File: src/rtl/cdb_arbiter.sv
// Purpose : arbitrates ALU and SLB results onto the single common data bus (CDB).
// Latency : a result accepted at edge E is broadcast after edge E+1 at the earliest.
// Backpressure: each source has a one-entry hold; ready = hold empty or draining this cycle.
//
// Ports:
//   clk, rst            rising-edge clock, asynchronous active-high reset
//   flush               ROB mispredict/exception flush, drops held and broadcast results
//   alu_valid/data/tag  ALU result request, alu_ready accepts it
//   slb_valid/data/tag  SLB result request, slb_ready accepts it
//   cdb_valid/data/tag  registered broadcast to the ROB and to RS/SLB wakeup
//   cdb_src             registered source of the broadcast (0 = ALU, 1 = SLB)
//
// Build option: define CDB_RR_EN for round-robin tie breaking. Without it the
// SLB always wins ties (loads complete first) and the ALU can be starved.
module cdb_arbiter #(
  parameter int DATA_W = 32,
  parameter int TAG_W  = 3
) (
  input  logic              clk,
  input  logic              rst,
  input  logic              flush,
  input  logic              alu_valid,
  input  logic [DATA_W-1:0] alu_data,
  input  logic [TAG_W-1:0]  alu_tag,
  output logic              alu_ready,
  input  logic              slb_valid,
  input  logic [DATA_W-1:0] slb_data,
  input  logic [TAG_W-1:0]  slb_tag,
  output logic              slb_ready,
  output logic              cdb_valid,
  output logic [DATA_W-1:0] cdb_data,
  output logic [TAG_W-1:0]  cdb_tag,
  output logic              cdb_src
);

  logic              alu_hold_v;
  logic [DATA_W-1:0] alu_hold_data;
  logic [TAG_W-1:0]  alu_hold_tag;
  logic              slb_hold_v;
  logic [DATA_W-1:0] slb_hold_data;
  logic [TAG_W-1:0]  slb_hold_tag;

  // prio: 0 = ALU favoured on a tie, 1 = SLB favoured.
  logic prio;
  logic alu_win;
  logic slb_win;
  logic alu_take;
  logic slb_take;

  // Grant depends only on registered holds, so ready never depends on valid.
  assign alu_win = alu_hold_v & (~slb_hold_v | ~prio);
  assign slb_win = slb_hold_v & (~alu_hold_v | prio);

  // A draining winner can be refilled on the same edge.
  assign alu_ready = ~alu_hold_v | alu_win;
  assign slb_ready = ~slb_hold_v | slb_win;

  assign alu_take = alu_valid & alu_ready;
  assign slb_take = slb_valid & slb_ready;

`ifdef CDB_RR_EN
  // After a contested grant, favour the loser; uncontested grants and flushes leave it.
  always_ff @(posedge clk or posedge rst) begin
    if (rst) begin
      prio <= 1'b0;
    end else if (!flush && alu_hold_v && slb_hold_v) begin
      prio <= alu_win;
    end
  end
`else
  assign prio = 1'b1;
`endif

  always_ff @(posedge clk or posedge rst) begin
    if (rst) begin
      alu_hold_v    <= 1'b0;
      alu_hold_data <= '0;
      alu_hold_tag  <= '0;
      slb_hold_v    <= 1'b0;
      slb_hold_data <= '0;
      slb_hold_tag  <= '0;
      cdb_valid     <= 1'b0;
      cdb_data      <= '0;
      cdb_tag       <= '0;
      cdb_src       <= 1'b0;
    end else if (flush) begin
      // Discard held results, the current broadcast and anything offered this cycle.
      alu_hold_v <= 1'b0;
      slb_hold_v <= 1'b0;
      cdb_valid  <= 1'b0;
    end else begin
      cdb_valid <= alu_win | slb_win;
      // With no winner, data/tag/src keep their last values.
      if (alu_win) begin
        cdb_data <= alu_hold_data;
        cdb_tag  <= alu_hold_tag;
        cdb_src  <= 1'b0;
      end else if (slb_win) begin
        cdb_data <= slb_hold_data;
        cdb_tag  <= slb_hold_tag;
        cdb_src  <= 1'b1;
      end

      if (alu_take) begin
        alu_hold_v    <= 1'b1;
        alu_hold_data <= alu_data;
        alu_hold_tag  <= alu_tag;
      end else if (alu_win) begin
        alu_hold_v <= 1'b0;
      end

      if (slb_take) begin
        slb_hold_v    <= 1'b1;
        slb_hold_data <= slb_data;
        slb_hold_tag  <= slb_tag;
      end else if (slb_win) begin
        slb_hold_v <= 1'b0;
      end
    end
  end

endmodule

File: config.mk
export PLATFORM = asap7
export DESIGN_NAME = cdb_arbiter
export DESIGN_NICKNAME = d
export VERILOG_FILES = /design/src/rtl/cdb_arbiter.sv
export SDC_FILE = /design/constraint.sdc
export NUM_CORES = 1
export LEC_CHECK = 0
export ABC_AREA = 1
export BUFFER_PORTS_ARGS = -buffer_cell BUFx2_ASAP7_75t_R
export CAP_MARGIN = 20
export CORE_UTILIZATION = 55
export CORNER = TC
export DETAILED_ROUTE_END_ITERATION = 16
export HOLD_SLACK_MARGIN = 12.0
export PLACE_DENSITY = 0.88
export SKIP_CTS_REPAIR_TIMING = 1
export SLEW_MARGIN = 20
export SYNTH_ARGS = -nofsm -noshare
export SYNTH_HDL_FRONTEND = slang
export SYNTH_SLANG_ARGS = --single-unit
File: constraint.sdc
# times in ps, capacitances in fF
create_clock -name clk -period 640 [get_ports clk]
set_clock_uncertainty 5 [all_clocks]
set_input_delay 0 -clock clk [delete_from_list [all_inputs] [get_ports clk]]
set_output_delay 0 -clock clk [all_outputs]
set_load 5 [all_outputs]
==> results of run 1 <==
sequential cells by signal (all words and copies together), names as in the netlist:
name,count
alu_hold_data,32
slb_hold_v,1
slb_hold_data,32
cdb_src,1
slb_hold_tag,3
cdb_data,32
alu_hold_v,1
cdb_valid,1
cdb_tag,3
alu_hold_tag,3
per-stage QoR:
stage               std cells  area (um^2)   util  power (W)  worst slack (ps)
finish                   1069          116  0.745   0.000525               272
global route             1069          116  0.745   0.000541               259
CTS                       885          102  0.653   0.000498               221
detailed placement        869          100  0.642   0.000390               280
global placement          867          100  0.640   0.000386               288
floorplan                 696         92.7      -   0.000357               344
power by group:
| part | switching (W) | total (W) | leakage, nW | internal, W |
|---|---|---|---|---|
| logic | 0.000115 | 0.000183 | 53.5 | 0.0000682 |
| registers | 0.0000152 | 0.000228 | 20.2 | 0.000213 |
| clock network | 0.0000684 | 0.000114 | 2.27 | 0.0000457 |
per-layer routing:
| layer | GRT usage | share of wire | vias to the layer above |
|---|---|---|---|
| M5 | 0.0357 | 0.036 | 2 |
| M1 | - | - | 2484 |
| M4 | 0.0255 | 0.11 | 77 |
| M7 | 0 | 0 | - |
| M2 | 0.220 | 0.32 | 3619 |
| M6 | 0 | 0 | 0 |
| M3 | 0.200 | 0.54 | 462 |
Yosys cell counts, types with 2 or more instances:
master | n | area, um^2
NOR2x1 | 96 | 8.40
BUFx3 | 12 | 1.05
NOR2x2 | 11 | 1.60
NAND2x1 | 72 | 6.30
BUFx2 | 15 | 1.09
OAI21x1 | 71 | 8.28
AOI21x1 | 71 | 8.28
NOR3x1 | 35 | 5.61
DFFASRHQNx1 | 109 | 41.3
INVx1 | 76 | 3.32
BUFx12f | 3 | 0.787
INVx2 | 2 | 0.117
NAND2x2 | 2 | 0.292
BUFx6f | 7 | 1.02
area by class of cell:
class	count	share of cell area
tie cells	110	0.0414
flip-flops and latches	109	0.355
repair buffers	303	0.199
multi-input cells	360	0.335
inverters	79	0.0311
clock buffers	12	0.0127
clock inverters	4	0.00301
well taps	92	0.0231
logic make-up after synthesis:
family                 count (synthesis)
AOI/OAI and AO/OA                    143
buffers and inverters                117
DFF                                  109
other                                  1
and+or+nand+nor                      217
layout by cell type (no fill, tap or decap), drive strengths merged:
cell / instances
AND2: 1
AO21: 1
AOI21: 71
BUF: 315
DFFASRHQN: 109
INV: 83
NAND2: 74
NOR2: 107
NOR3: 35
OAI21: 71
TIEHI: 110
path summary, 6_finish.rpt:
path / startpoint / endpoint / slack, ps / depth (start not counted)
hold / removal: alu_data[19] / alu_hold_data[19] / -54 / 3
min in group asynchronous: rst / slb_hold_data[11] / -47 / 2
setup / recovery: slb_hold_v / alu_ready / 272 / 5
max in group asynchronous: rst / cdb_data[13] / 524 / 3
setup reg to reg: slb_hold_v / alu_hold_data[26] / 312 / 7
hold reg to reg: cdb_src / cdb_src / 53 / 1
worst reg2reg max path, stage delays in order, from the launching register on:
cell,delay [ps]
DFFASRHQNx1,92
NOR2x2,56
BUFx12f,40
BUFx16f,30
INVx8,30
AOI21x1,25
NOR2x1,17
BUFx2,19
==> results.sh, run 1 <==
export IMPL_outcome="finished with violations"
export IMPL_violations="hold timing"
export IMPL_crit_path_start_kind="flop"
export IMPL_relSlewSlack=0.283
export IMPL_fp_row_count=46
export IMPL_clk_latency_ps=68
export IMPL_yosysWarnings=1
export IMPL_drtIter0Drc=105
export IMPL_synth_compound_area_frac=0.189
export IMPL_grt_pass1_vias=5470
export IMPL_clkSinkCount=109
export IMPL_final_period_utilization=0.574
export IMPL_synth_fa_ha_area_frac=0
export IMPL_worstMarginPinSlew_ps=229
export IMPL_hold_violations=84
export IMPL_crit_buf_inv=4
export IMPL_syn_area_per_cell_um2=0.150
export IMPL_mappedNetlistArea_um2=88.0
export IMPL_crit_fanout=36
export IMPL_critPathArrivalTime_ps=363
export IMPL_cts_buffers=9
export IMPL_synthCells=587
export IMPL_portBuffers=112
export IMPL_fillers=676
export IMPL_die_w_um=14.6
export IMPL_wl_m3_um=1030
export IMPL_die_height_um=14.6
export IMPL_synth_seq_cells=109
export IMPL_fin_nets=1047
export IMPL_synthSimpleGateAreaFrac=0.253
export IMPL_fin_setup_tns_ps=0
export IMPL_wl_m4_um=206
export IMPL_htreeDepth=3
export IMPL_end_kind="primary output"
export IMPL_wl_m2_um=604
export IMPL_cts_root_buf="BUFx4"
export IMPL_diodes=0
export IMPL_synthXorXnorAreaFrac=0
export IMPL_path_clk_slew_ps=31
export IMPL_gp_congestion=0.546
export IMPL_area_growth_pct=32.3
export IMPL_maxSlewViolCount=0
export IMPL_synth_comb_area_leader="simple AND/OR/NAND/NOR gates"
export IMPL_grt_usage=0.0979
export IMPL_crit_type="reg -> out"
export IMPL_p_per_area_mw_per_mm2=4510
export IMPL_grt_overflow=0
export IMPL_critPathSlowestCell="DFFASRHQNx1"
export IMPL_drive_gt1_frac=0.345
export IMPL_p_leak_nw=75.9
export IMPL_initial_core_util=0.563
export IMPL_cts_tree="built"
export IMPL_grt_max_degree=66
export IMPL_grt_pass1_wl_um=2670
export IMPL_timing_hold_ws_ps=-53.8
export IMPL_setup_viol=0
export IMPL_fmax_mhz=2720
export IMPL_ant_nets=0
export IMPL_vias=6644
export IMPL_synthDistinctLibCells=19
export IMPL_wirelength_um=1920
export IMPL_fin_crit_ps=368
export IMPL_holdCritPathClass="in -> reg"
export IMPL_multiInputGateArea_um2=38.9
export IMPL_slowest_delay_ps=92
export IMPL_regArea_um2=41.3
export IMPL_io_pins=114
export IMPL_cp_cell_sequence="NOR2x2, BUFx12f, BUFx16f, INVx8, BUFx2"
export IMPL_crit_required_ps=635
export IMPL_dp_final_hpwl_um=1180
export IMPL_grt_setup_unrepaired="false"
export IMPL_crit_family="buffers and inverters"
export IMPL_wl_per_cell_um=1.79
export IMPL_fp_coreArea_um2=156
export IMPL_cap_violations=0
export IMPL_ys_async_sr_fraction=1.00
export IMPL_die_area_um2=215
export IMPL_drc=0
export IMPL_first_pass_iters=2
export IMPL_cts_path_max_buffers=2
export IMPL_synth_ff_type="DFFASRHQNx1"
export IMPL_seq_area_frac_synth=0.470
export IMPL_post_drt_via_cell_ratio=6.22
export IMPL_max_vdd_ir_drop_uv=1400
Note: power is estimated with default switching activity, not from simulation.
==> inputs of run 2 (changes only) <==
==> constraint.sdc (replaced) <==
# times in ps, capacitances in fF
create_clock -name clk -period 360 [get_ports clk]
set_clock_uncertainty 5 [all_clocks]
set_input_delay 0 -clock clk [delete_from_list [all_inputs] [get_ports clk]]
set_output_delay 0 -clock clk [all_outputs]
set_load 5 [all_outputs]
==> results.sh, run 2 (synthesized netlist as in run 1, its figures left out) <==
export IMPL_final_common_cell="BUFx2"
export IMPL_crit_path_start_kind="flop"
export IMPL_fmax_mhz=2930
export IMPL_reg_top3="alu_hold_data: 32 flops, cdb_data: 32 flops, slb_hold_data: 32 flops"
export IMPL_relSlewSlack=0.452
export IMPL_rrSetupSlack_ps=54
export IMPL_diodes=0
export IMPL_drc=0
export IMPL_ant_nets=0
export IMPL_initial_core_util=0.563
export IMPL_gp_congestion=0.559
export IMPL_drtIter0Drc=109
export IMPL_cts_buffers=9
export IMPL_fp_row_count=46
export IMPL_die_height_um=14.6
export IMPL_grt_usage=0.0996
export IMPL_p_seq_frac=0.430
export IMPL_wl_m3_um=1060
export IMPL_crit_type="reg -> out"
export IMPL_combPwrFrac=0.346
export IMPL_vias=6556
export IMPL_end_kind="primary output"
export IMPL_setup_slack_ps=18.8
export IMPL_clk_latency_ps=68
export IMPL_r2r_start="slb_hold_v"
export IMPL_crit_fanout=36
export IMPL_p_clk_frac=0.223
export IMPL_dp_final_hpwl_um=1200
export IMPL_die_area_um2=215
export IMPL_wl_m2_um=606
export IMPL_drive_gt1_frac=0.348
export IMPL_cts_path_max_buffers=2
export IMPL_timing_hold_ws_ps=-54.8
export IMPL_cts_root_buf="BUFx4"
export IMPL_dp_slack_ps=86.3
export IMPL_critPathArrivalTime_ps=336
export IMPL_fin_nets=1051
export IMPL_area_growth_pct=32.4
export IMPL_die_w_um=14.6
export IMPL_worstMarginPinSlew_ps=175
export IMPL_clkSinkCount=109
export IMPL_fin_util=0.745
export IMPL_fin_area_um2=116
export IMPL_first_pass_iters=4
export IMPL_p_per_area_mw_per_mm2=8090
export IMPL_fin_setup_tns_ps=0
export IMPL_grt_pass1_wl_um=2720
export IMPL_wirelength_um=1940
export IMPL_htreeDepth=3
export IMPL_grt_setup_unrepaired="false"
export IMPL_holdCritPathClass="in -> reg"
export IMPL_grt_overflow=0
export IMPL_startpoint="slb_hold_v"
export IMPL_maxSlewViolCount=0
export IMPL_cap_violations=0
export IMPL_hold_path_startpoint="alu_data[19]"
export IMPL_grt_max_degree=72
export IMPL_grt_pass1_vias=5569
export IMPL_io_pins=114
export IMPL_violations="hold timing"
export IMPL_wl_per_cell_um=1.81
export IMPL_internal_power_w=0.000585
export IMPL_most_common_layout_cells="292 x BUFx2, 110 x TIEHIx1, 109 x DFFASRHQNx1"
export IMPL_outcome="finished with violations"
export IMPL_post_drt_via_cell_ratio=6.11
export IMPL_path_clk_slew_ps=32
export IMPL_p_sw_w=0.000358
export IMPL_fp_coreArea_um2=156
export IMPL_hold_violations=78
export IMPL_portBuffers=112
export IMPL_setup_viol=0
export IMPL_crit_required_ps=355
export IMPL_max_vdd_ir_drop_uv=3420
export IMPL_p_leak_nw=75.5
export IMPL_postPlaceCellArea_um2=101
export IMPL_fin_crit_ps=341
export IMPL_cts_tree="built"
export IMPL_wl_m4_um=218
export IMPL_final_period_utilization=0.948
export IMPL_swShare=0.380
==> run 2: cell types whose count changed in the layout (fill, tap and decap cells not counted), sizes merged <==
cell / previous run / this run
BUF: 315 / 319
==> run 2: path summary, 6_finish.rpt <==
path,endpoint,depth (start not counted)
max in group asynchronous,cdb_valid,3
worst max-delay path,alu_ready,3
worst min-delay path,alu_hold_data[19],3
worst max register to register,alu_hold_data[0],6
worst min register to register,cdb_src,1
min in group asynchronous,slb_hold_data[14],2
==> run 2: per-layer routing <==
metal | GRT usage | vias to the layer above | share of wire
M6 | 0 | 0 | 0
M7 | 0 | - | 0
M5 | 0.0262 | 0 | 0.030
M4 | 0.0331 | 64 | 0.11
M3 | 0.209 | 439 | 0.54
M1 | - | 2492 | -
M2 | 0.219 | 3561 | 0.31
==> run 2: layout make-up <==
class,instances,area [um^2]
tap,92,2.68
sequential,109,41.3
inverter,79,3.62
clock buffer,12,1.50
clock inverter,4,0.437
tie,110,4.81
multi-input combinational,360,38.9
fill,665,39.8
timing repair buffer,307,23.1
==> run 2: through the flow <==
stage	cells	hold slack [ps]	power [W]
finish	1073	-54.8	0.000942
global route	1073	-56.5	0.000970
CTS	893	-61.8	0.000897
detailed placement	877	19.1	0.000695
global placement	877	18.7	0.000690
floorplan	696	0.867	0.000635
==> run 2: critical path, cell delays in order, from the launching register on <==
cell and delay (ps):
DFFASRHQNx1 92, NOR2x2 65, INVx8 49, BUFx2 45
==> run 2: power groups by stage <==
stage / combinational (W) / clock [W] / sequential [W]
6_report: 0.000326 / 0.000211 / 0.000405
5_1_grt: 0.000342 / 0.000220 / 0.000408
4_1_cts: 0.000281 / 0.000211 / 0.000405
3_5_place_dp: 0.000280 / 0 / 0.000415
3_3_place_gp: 0.000276 / 0 / 0.000414
2_1_floorplan: 0.000222 / 0 / 0.000413
